$ cat config.mk
export PLATFORM = asap7
export DESIGN_NAME = mic_level_meter
export DESIGN_NICKNAME = d
export VERILOG_FILES = /design/src/rtl/mic_level_meter.sv
export SDC_FILE = /design/constraint.sdc
export NUM_CORES = 1
export LEC_CHECK = 0
export ABC_AREA = 1
export BUFFER_PORTS_ARGS = -buffer_cell BUFx4_ASAP7_75t_R
export CORE_MARGIN = 1.5
export CORE_UTILIZATION = 50
export CORNER = BC
export CTS_CLUSTER_SIZE = 10
export DETAILED_ROUTE_END_ITERATION = 12
export GPL_ROUTABILITY_DRIVEN = 0
export PLACE_DENSITY = 0.71
export SYNTH_ARGS = -nofsm -noshare
export SYNTH_HDL_FRONTEND = slang
export SYNTH_SLANG_ARGS = --single-unit
$ cat constraint.sdc
# times in ps, capacitances in fF
create_clock -name CLOCK -period 330 [get_ports CLOCK]
set_clock_uncertainty 15 [all_clocks]
set_input_delay 33 -clock CLOCK [delete_from_list [all_inputs] [get_ports CLOCK]]
set_output_delay 33 -clock CLOCK [all_outputs]
set_load 1 [all_outputs]
$ cat src/rtl/mic_level_meter.sv
// Microphone peak level meter: windowed peak detection driving a thermometer LED bar.
// Optional peak-hold marker is built when MIC_LEVEL_METER_PEAK_HOLD_EN is defined.
module mic_level_meter #(
  parameter int WIDTH    = 12,
  parameter int NLED     = 16,
  parameter int LVLW     = 5,
  parameter int WINDOW   = 2000,
  parameter int HOLD_WIN = 8
) (
  input  logic             CLOCK,
  input  logic             RESETN,
  input  logic             E,
  input  logic             sample_tick,
  input  logic [WIDTH-1:0] mic_in,
  input  logic [1:0]       mode,
  output logic [NLED-1:0]  led,
  output logic [LVLW-1:0]  level
);

  localparam int LB = $clog2(NLED);
  localparam int CW = (WINDOW > 1) ? $clog2(WINDOW) : 1;

  // Top log2(NLED) bits of the peak select the bar; any non-zero peak lights at least one LED.
  function automatic logic [LVLW-1:0] level_of(input logic [WIDTH-1:0] pk);
    logic [WIDTH-1:0] top;
    top = pk >> (WIDTH - LB);
    if (pk == '0) begin
      level_of = '0;
    end else begin
      level_of = LVLW'(top) + LVLW'(1);
    end
  endfunction

  function automatic logic [NLED-1:0] bar_of(input logic [LVLW-1:0] lv);
    for (int i = 0; i < NLED; i++) begin
      bar_of[i] = (i < int'(lv));
    end
  endfunction

  logic             run_r;
  logic [CW-1:0]    count_r;
  logic [WIDTH-1:0] acc_r;
  logic [NLED-1:0]  led_r, led_s;
  logic [LVLW-1:0]  level_r, level_s;
  logic             go_s, tick_s, close_s;
  logic [WIDTH-1:0] peak_new_s;
  logic [LVLW-1:0]  lvl_new_s;
  logic [NLED-1:0]  marker_s;

  // One-stage release: the edge after RESETN rises arms the block, the next one is functional.
  always_ff @(posedge CLOCK or negedge RESETN) begin
    if (!RESETN) begin
      run_r <= 1'b0;
    end else begin
      run_r <= 1'b1;
    end
  end

  assign go_s       = E && run_r;
  assign tick_s     = go_s && sample_tick;
  assign close_s    = tick_s && (count_r == CW'(WINDOW - 1));
  assign peak_new_s = (mic_in > acc_r) ? mic_in : acc_r;
  assign lvl_new_s  = level_of(peak_new_s);

  // The peak is only ever observed through its level encoding, so only the level is stored.
  always_ff @(posedge CLOCK or negedge RESETN) begin
    if (!RESETN) begin
      count_r <= '0;
      acc_r   <= '0;
    end else if (!go_s) begin
      count_r <= '0;
      acc_r   <= '0;
    end else if (close_s) begin
      count_r <= '0;
      acc_r   <= '0;
    end else if (tick_s) begin
      count_r <= count_r + CW'(1);
      acc_r   <= peak_new_s;
    end
  end

`ifdef MIC_LEVEL_METER_PEAK_HOLD_EN
  localparam int HW = $clog2(HOLD_WIN + 1);

  typedef enum logic {
    HOLD  = 1'b0,
    DECAY = 1'b1
  } hstate_t;

  hstate_t         state_r, state_s;
  logic [LVLW-1:0] hold_r, hold_s;
  logic [HW-1:0]   hcnt_r, hcnt_s;

  always_ff @(posedge CLOCK or negedge RESETN) begin
    if (!RESETN) begin
      state_r <= HOLD;
      hold_r  <= '0;
      hcnt_r  <= '0;
    end else if (!go_s) begin
      state_r <= HOLD;
      hold_r  <= '0;
      hcnt_r  <= '0;
    end else begin
      state_r <= state_s;
      hold_r  <= hold_s;
      hcnt_r  <= hcnt_s;
    end
  end

  // Marker follows any level at or above it; otherwise it waits HOLD_WIN windows, then sinks one per window.
  always_comb begin
    state_s = state_r;
    hold_s  = hold_r;
    hcnt_s  = hcnt_r;
    if (close_s) begin
      if (lvl_new_s >= hold_r) begin
        hold_s  = lvl_new_s;
        hcnt_s  = HW'(HOLD_WIN);
        state_s = HOLD;
      end else begin
        case (state_r)
          HOLD: begin
            if (hcnt_r <= HW'(1)) begin
              hcnt_s  = '0;
              state_s = DECAY;
            end else begin
              hcnt_s = hcnt_r - HW'(1);
            end
          end
          DECAY: begin
            if (hold_r != '0) begin
              hold_s = hold_r - LVLW'(1);
            end else begin
              hold_s = hold_r;
            end
          end
          default: begin
            state_s = HOLD;
          end
        endcase
      end
    end else begin
      state_s = state_r;
    end
  end

  always_comb begin
    marker_s = '0;
    if (hold_s != '0) begin
      marker_s = NLED'(1) << (hold_s - LVLW'(1));
    end else begin
      marker_s = '0;
    end
  end
`else
  assign marker_s = '0;
`endif

  always_comb begin
    led_s   = led_r;
    level_s = level_r;
    if (!go_s) begin
      led_s   = '0;
      level_s = '0;
    end else begin
      if (close_s) begin
        level_s = lvl_new_s;
      end else begin
        level_s = level_r;
      end
      case (mode)
        2'd0: begin
          if (tick_s) begin
            led_s = NLED'(mic_in);
          end else begin
            led_s = led_r;
          end
        end
        2'd2: begin
          if (close_s) begin
            led_s = bar_of(lvl_new_s) | marker_s;
          end else begin
            led_s = led_r;
          end
        end
        default: begin
          if (close_s) begin
            led_s = bar_of(lvl_new_s);
          end else begin
            led_s = led_r;
          end
        end
      endcase
    end
  end

  always_ff @(posedge CLOCK or negedge RESETN) begin
    if (!RESETN) begin
      led_r   <= '0;
      level_r <= '0;
    end else begin
      led_r   <= led_s;
      level_r <= level_s;
    end
  end

  assign led   = led_r;
  assign level = level_r;

endmodule

Yosys cells after proc, flatten, opt, wreduce, memory -nomap -nowiden

Index checks and enable logic that the tools add are counted.

Word-level logic and storage cells: 49
Input port bits: 18
Latch bits: 0
Bits in registers: 45
Memories: 0
Output and inout port bits: 21
RAM bits: 0
Bits in read-only memories: 0

Mux-type cells: 14
$mul: 0
Bitwise operators: 0
$lt $le $gt $ge: 17
Divide/modulo/power cells: 0
Reduce and logical (&&, ||, !) cells: 6
Add/sub/neg operators: 2
Equal/unequal tests: 5
Shifts and indexed selects: 0

Operators with widths:

| cell                                                                     | count |
|---|---|
| 16-bit two-way mux                                                       | 4 |
| 12-bit two-way mux                                                       | 4 |
| 4-bit by 5-bit < comparator with 1-bit output (first input constant)     | 8 |
| 11-bit two-way mux                                                       | 3 |
| 3-bit by 5-bit < comparator with 1-bit output (first input constant)     | 4 |
| 5-bit two-way mux                                                        | 3 |
| 12-bit > comparator                                                      | 1 |
| 12-bit zero test                                                         | 1 |
| 11-bit by 1-bit adder with 11-bit output (second input constant)         | 1 |
| 11-bit == test (second input constant)                                   | 1 |
| 1-bit by 5-bit < comparator with 1-bit output (first input constant)     | 2 |
| 2-bit by 5-bit < comparator with 1-bit output (first input constant)     | 2 |
| 3-bit by 1-bit inequality test with 1-bit output (second input constant) | 2 |
| 4-bit by 1-bit adder with 5-bit output (second input constant)           | 1 |
| 1-bit logical AND                                                        | 3 |
| 3-bit inequality test (second input constant)                            | 1 |
| 2-bit zero test                                                          | 1 |
| 2-bit by 1-bit inequality test with 1-bit output (second input constant) | 1 |
| 2-bit AND reduction                                                      | 1 |

Longest topological paths before layout

Gate-level depths: netlist (run 1).

Depth after elaboration: 8
Mapped depth: 16
Depth with buffers taken out: 15

Worst setup path before layout (run 1)

Ideal clock, no wire load.

Kind: register to register
Start point: register acc_r[11]
End point: register led_r[9], in the netlist led[9]
Arrival: 271.2 ps
Slack: 29.2 ps
Data required time: 300.3 ps
Library setup time: 14.7 ps
Cell stages (with the launch flop): 14
Clock period less this slack: 300.8 ps
Path buffers: 0
Cells stage by stage: DFFASRHQNx1 -> XOR2x2 -> NAND2x2 -> NOR2x2 -> NAND2x2 -> NOR2x2 -> AOI21x1 -> NAND2x2 -> NAND2x2 -> INVx4 -> OAI21x1 -> NAND2x2 -> AOI21x1 -> OA21x2

Longest elaborated chain between the ends: 8
Elaborated cells on any way between the ends: 9
Classes of those cells: add/sub: 1; order compare: 2; mux: 5; reduce/logical: 1

RTL lines:

| item                                                                       | RTL line | text |
|---|---|---|
| from (decl)                                                                | 42       | `logic [WIDTH-1:0] acc_r;` |
| from (signal assigned)                                                     | 78       | `acc_r <= peak_new_s;` |
| 12-bit > comparator                                                        | 62       | `assign peak_new_s = (mic_in > acc_r) ? mic_in : acc_r;` |
| 12-bit two-way mux (*)                                                     | 62       |  |
| 4-bit by 1-bit adder with 5-bit output or 12-bit zero test (tied branches) | 30, 27   |  |
| 5-bit two-way mux (*)                                                      | 27       | `if (pk == '0) begin` |
| 4-bit by 5-bit < comparator with 1-bit output (*)                          | 36       | `bar_of[i] = (i < int'(lv));` |
| 16-bit two-way mux (*)                                                     | 180, 187 |  |
| 16-bit two-way mux (*)                                                     | --       |  |
| 16-bit two-way mux (*)                                                     | 162      | `if (!go_s) begin` |
| to (signal assigned)                                                       | 202      | `led_r <= led_s;` |
| to (decl)                                                                  | 43       | `logic [NLED-1:0] led_r, led_s;` |

Every way passes the cells marked *; elsewhere a longest branch is shown, timed or not. The select of a mux whose other input is x is not followed.
A chain may end at the register's enable or synchronous reset.

Final worst setup path (run 1)

Start point: register acc_r[7]
End point: register led_r[14], in the netlist led[14]

The elaborated chain is that of the path after synthesis.

==> results of run 1 <==
==> where the power goes <==
part           internal, mW  total (mW)  leakage, nW  switching, mW
clock                0.0463       0.120        0.593         0.0735
combinational        0.0703       0.172         24.7          0.101
sequential            0.134       0.142         4.63        0.00758
total                 0.251       0.434         29.9          0.183
==> synthesized netlist by cell type (all sizes together), types with 2 or more instances <==
master,number
AOI22,2
XNOR2,10
OAI22,4
OA21,9
NOR3,3
NOR2,38
OR4,4
BUF,13
AND2,16
XOR2,9
OAI21,23
INV,75
DFFASRHQN,45
AO32,14
AND3,12
AOI21,15
AO21,18
AO22,3
NAND2,64
NAND3,2
==> flip-flops by register name, indices dropped and copies added (netlist names) <==
| name | cells |
|---|---|
| run_r | 1 |
| acc_r | 12 |
| level | 5 |
| count_r | 11 |
| led | 16 |
==> layout make-up <==
type                    instances  area (µm²)  share of cell area [%]
multi-input cells             250        27.4                    47.3
flip-flops and latches         45        17.1                    29.5
repair buffers                 54        5.16                    8.92
inverters                      75        3.40                    5.87
well taps                      72        2.10                    3.63
tie cells                      46        2.01                    3.48
clock buffers                   6       0.598                    1.03
clock inverters                 2       0.190                   0.328
==> per-layer routing <==
layer  vias to the layer above  GRT usage [%]
M5                           0           1.38
M1                        1359              -
M6                           0              0
M7                           -              0
M2                        1862           15.6
M4                          21           1.82
M3                         161           14.9
==> through the flow <==
| stage | util (%) | power [mW] |
|---|---|---|
| after global routing | 60.2 | 0.450 |
| after CTS | 60.2 | 0.436 |
| final | 60.2 | 0.434 |
| after detailed placement | 58.8 | 0.316 |
| after global placement | 58.8 | 0.315 |
| after floorplan | - | 0.280 |
==> path summary, 6_finish.rpt <==
kind,startpoint,end,slack (ps)
max,acc_r[7]$_DFFE_PN0P_,led[14]$_DFFE_PN0P_,18
min,RESETN,led[9]$_DFFE_PN0P_,0.6
max reg2reg,acc_r[7]$_DFFE_PN0P_,led[14]$_DFFE_PN0P_,18
min reg2reg,led[13]$_DFFE_PN0P_,led[13]$_DFFE_PN0P_,24
max in group asynchronous,RESETN,led[0]$_DFFE_PN0P_,240
min in group CLOCK,mic_in[0],led[0]$_DFFE_PN0P_,5
==> worst max-delay path, delay by kind of cell, from the launching register on <==
kind | cells | cell delay, ps
xor+xnor | 2 | 63
compound gates | 2 | 29
simple gates | 9 | 115
flops | 1 | 65
buf+inv | 1 | 10
==> cell families (layout without fill, tap and decap cells) <==
kind of cell              after synthesis  in the layout  synth area share [%]
other                                   1             46                0.0889
and+or+nand+nor                       142            142                  29.2
AOI/OAI and AO/OA                      89             89                  20.2
buffers and inverters                  88            137                  9.61
xor gates and xnor gates               19             19                  6.23
DFF                                    45             45                  34.7
==> what timing repair did <==
item	in CTS	in global routing
endpoints found under the hold margin	49	1
endpoints found under the setup margin	0	0
hold buffers	7	1
==> metrics, run 1 <==
status complete, no violations; Hold WS 0.600 ps; Max FO, Critical Path 6; Crit-path slowest cell DFFASRHQNx1; Setup WS post-layout ~18 ps; Detail Route Antenna Nets 0; sequential share of the synthesized area about a third; Fmax between 3 and 4 GHz; CTS root buffer BUFx2; largest net degree at the start of global routing 29; Setup crit end kind register; Final Slew Violations 0; IO buf count 38; Post-Route WL roughly 930 µm; core area slightly below 100 µm²; crit path DAT about 330 ps; TritonCTS clock tree built; FF+latch count, synth between 40 and 50; fin area roughly 58 µm²; Syn Area/Cell 0.128 µm²; IO Pins 39; Resized Gates After CTS 0; Top Metal Used M5; period utilization roughly 94%; DRT M2 WL between 300 and 400 µm; grt ovf 0; Setup crit start kind register; cell mode on critical path NAND2x1; Mapped Cells around 380; Cell Chain, Critical Path XOR2x2, NAND2x2, NOR2x2, NAND2x2, NOR2x2, INVx1, OAI21x1, NAND2x1, NAND2x2, XOR2x2, NAND2x1, NAND2x1, NAND2x1, OAI21x1; M4 routed WL between 70 and 80 µm; PwrDens around 7500 nW/µm²; Vias about 3400; cells on worst reg2reg path 14; minimum clock period ~310 ps; Worst-Skew Late Latency 42 ps; Fin Setup TNS 0 ps; vias in the first global route a little over 3000; Critical Path RT between 300 and 400 ps; area share of the largest cell type after synthesis 34.7%; clock buffer depth 2; initial core utilization a little over 50%; RSZ-0062 raised after global routing no; fillers ~550; setup violators final 0; vias per cell about 6.2; Setup CP Type register to register; clock transition at the registers of the reported paths 35 ps; synth top area cells DFFASRHQNx1 35%, NAND2x1 8.4%, INVx1 6.3%; max_slew headroom 76.8%; Final Hold Fails 0; LEAKAGE between 20 and 30 nW; Die Area roughly 170 µm²; DP Area 56.5 µm²; antenna cells 0; post-CTS setup buffers 0; synthesized area around 49 µm²; TritonRoute pass-1 iters 3; most common cell after layout, fill and taps aside INVx1; VDD IR max ~2.1 mV; Async SR Flop Fraction between 90% and 100%; Die Span X 12.9 µm; crit-path max cell delay 65 ps; Unique masters post-synth 33; number of CTS-inserted buffers 5; most frequent cells in the layout 71 x INVx1, 47 x NAND2x1, 46 x TIEHIx1; Final nets 495; Total Routing Usage GR 6.97%; worst slew pin tran roughly 74 ps; die span in y about 13 µm; layout cell share with drive strength beyond 1 between 20 and 30%; Post-Layout Cell Count 550; # rows 36; WL M3 between 400 and 500 µm; DP Cell Count between 500 and 600; Hold Crit Class input pin to async pin; Yosys warning total 1; wire length per cell between 1.5 and 2 µm; H-tree level count 2; Top FF cell, synth DFFASRHQNx1; CTS sink cnt 45; max cap viols 0; dpl ws roughly 24 ps; first-pass GRT wire length 1520 µm; cell taking the most area after synthesis DFFASRHQNx1; drt drc 0; drt initial violations 68; synth-to-layout area growth 17.7%; Post-DP HPWL 739 µm
(Power assumes the default switching activity.)
==> inputs of run 2 (changes only) <==
--- a/config.mk
+++ b/config.mk
@@ -8,12 +8,12 @@
 export ABC_AREA = 1
 export BUFFER_PORTS_ARGS = -buffer_cell BUFx4_ASAP7_75t_R
 export CORE_MARGIN = 1.5
-export CORE_UTILIZATION = 50
+export CORE_UTILIZATION = 60
 export CORNER = BC
 export CTS_CLUSTER_SIZE = 10
 export DETAILED_ROUTE_END_ITERATION = 12
 export GPL_ROUTABILITY_DRIVEN = 0
-export PLACE_DENSITY = 0.71
+export PLACE_DENSITY = 0.83
 export SYNTH_ARGS = -nofsm -noshare
 export SYNTH_HDL_FRONTEND = slang
 export SYNTH_SLANG_ARGS = --single-unit
==> run 2 against run 1 <==
Net effect: non-clock buffer count fell by 1; clock power is 17% lower; register-to-register slack worse by 2 ps; largest power group unchanged; critical endpoint unchanged; die area decreased by 13%; via count down 0.18%; power is 4.5% lower.
==> metrics, run 2 (synthesis gave the netlist of run 1 again) <==
drt initial violations 66 (-2.9%); TritonCTS clock tree built; wire length per cell 1.71 µm (+0.96%); combinational share of power 41.4% (+1.8 points); Fmax 3.19 GHz (-0.58%); clock transition at the registers of the reported paths 32 ps (-3 ps); grt ovf 0 (unchanged); CP bufs+invs 1 (unchanged); TritonRoute pass-1 iters 4 (+1); Post-Layout Cell Count 543 (-1.3%); Die Span X 12.1 µm (-6.7%); Final Hold Fails 0 (unchanged); Post-Route WL 930 µm (-0.32%); # rows 33 (-8.3%); minimum clock period 314 ps (+1.82 ps); CTS sink cnt 45 (unchanged); Clock power frac 24.2% (-3.4 points); Switch Pwr 181 µW (-0.98%); Crit-path slowest cell DFFASRHQNx1; Die Area 145 µm² (-13%); sw frac 43.6% (+1.5 points); FF-to-FF setup slack 16 ps (-2 ps); Cell Chain, Critical Path XOR2x2, NAND2x2, NOR2x2, NAND2x2, NOR2x2, INVx1, OAI21x1, NAND2x1, NAND2x2, XOR2x2, NAND2x1, NAND2x1, NAND2x1, OAI21x1; IO buf count 38 (unchanged); most common cell after layout, fill and taps aside INVx1; Hold Crit Class input pin to async pin; Detail Route Antenna Nets 0 (unchanged); CP delay by family, top simple AND/OR/NAND/NOR gates; core area 80.4 µm² (-16%); Reg power frac 34.4% (+1.6 points); Fin Setup TNS 0 ps (unchanged); layout cell share with drive strength beyond 1 28.1% (-0.15 points); Final Slew Violations 0 (unchanged); die span in y 12.1 µm (-6.7%); DP Cell Count 527 (-1.3%); synth-to-layout area growth 16.8%; post-CTS setup buffers 0 (unchanged); H-tree level count 2 (unchanged); LEAKAGE 29.6 nW (-0.94%); Max FO, Critical Path 6 (unchanged); largest net degree at the start of global routing 34 (+17%); vias per cell 6.26 (+1.1%); max cap viols 0 (unchanged); clock buffer depth 2 (unchanged); antenna cells 0 (unchanged); PwrDens 7210 nW/µm² (-3.8%); Vias 3397 (-0.18%); vias in the first global route 3295 (+6.3%); Worst-Skew Late Latency 42 ps (about the same); Setup crit start kind register; Internal Pwr Total 233 µW (-7.0%); crit path DAT 327 ps (about the same); number of CTS-inserted buffers 5 (unchanged); Setup crit end kind register; IO Pins 39 (unchanged); max_slew headroom 76.4% (-0.44 points); status complete, no violations; Critical Path RT 344 ps (about the same); initial core utilization 61.2% (+10 points); Final nets 494 (-0.20%); Setup CP Type register to register; crit-path max cell delay 65 ps (about the same); cell mode on critical path NAND2x1; period utilization 95.0% (+0.55 points); max FFs per register 16 (unchanged); worst slew pin tran 75.7 ps (+1.40 ps); Total Routing Usage GR 8.02% (+1.1 points); most frequent cells in the layout 71 x INVx1, 47 x NAND2x1, 46 x TIEHIx1; setup violators final 0 (unchanged); Post-DP HPWL 747 µm (+1.2%); VDD IR max 3.02 mV (+41%); first-pass GRT wire length 1550 µm (+2.3%); RSZ-0062 raised after global routing no; drt drc 0 (unchanged); CTS root buffer BUFx2
-- run 2: power groups by stage --
| stage | Sequential, mW | Clock (mW) | Combinational, mW |
|---|---|---|---|
| global placement | 0.146 | 0 | 0.168 |
| global route | 0.143 | 0.108 | 0.180 |
| CTS | 0.142 | 0.101 | 0.172 |
| floorplan | 0.145 | 0 | 0.135 |
| detailed placement | 0.147 | 0 | 0.169 |
| finish | 0.142 | 0.100 | 0.171 |
-- run 2: area by class of cell --
| class | instances | area [µm²] |
|---|---|---|
| Clock buffer | 6 | 0.437 |
| Clock inverter | 2 | 0.175 |
| Fill cell | 449 | 22.9 |
| Inverter | 75 | 3.40 |
| Multi-Input combinational cell | 250 | 27.4 |
| Sequential cell | 45 | 17.1 |
| Tap cell | 66 | 1.92 |
| Tie cell | 46 | 2.01 |
| Timing Repair Buffer | 53 | 5.07 |
-- run 2: what timing repair did --
action,4_1_cts,5_1_grt
hold endpoints to repair,49,1
hold buffers,7,1
gates resized for setup,0,0
-- run 2: worst paths after layout --
check                                      from             endpoint  cells after the start
max                        acc_r[7]$_DFFE_PN0P_  led[14]$_DFFE_PN0P_                     14
min                                      RESETN  led[13]$_DFFE_PN0P_                      3
max reg2reg                acc_r[7]$_DFFE_PN0P_  led[14]$_DFFE_PN0P_                     14
min reg2reg                 led[13]$_DFFE_PN0P_  led[13]$_DFFE_PN0P_                      1
max in group asynchronous                RESETN   led[0]$_DFFE_PN0P_                      4
min in group CLOCK                    mic_in[0]   led[0]$_DFFE_PN0P_                      4
-- run 2: per-stage QoR --
stage / setup slack, ps / cell area (µm²) / util [%] / hold WS [ps] / power (mW)
finish: 16.4 / 57.4 / 71.5 / 4.55 / 0.414
global route: 4.08 / 57.4 / 71.5 / 4.30 / 0.430
CTS: 15.5 / 57.4 / 71.4 / 1.81 / 0.415
detailed placement: 21.5 / 56.2 / 70.0 / 24.1 / 0.316
global placement: 27.5 / 56.2 / 70.0 / 23.0 / 0.314
floorplan: 29.2 / 51.1 / - / 1.10 / 0.280
-- run 2: worst reg2reg max path, stage by stage, from the launching register on --
cell and delay, ps:
DFFASRHQNx1 65, XOR2x2 31, NAND2x2 13, NOR2x2 11, NAND2x2 11, NOR2x2 10
INVx1 10, OAI21x1 19, NAND2x1 22, NAND2x2 16, XOR2x2 32, NAND2x1 10
NAND2x1 13, NAND2x1 12, OAI21x1 10
-- run 2: per-layer routing --
layer / GRT usage, % / share of wire [%] / up-vias / wire length, µm
M7: 0 / 0 / - / 0
M6: 0 / 0 / 0 / 0
M5: 1.89 / 2.8 / 0 / 26
M4: 1.81 / 10 / 23 / 96
M3: 17.6 / 52 / 197 / 486
M2: 17.3 / 35 / 1821 / 322
M1: - / - / 1356 / -
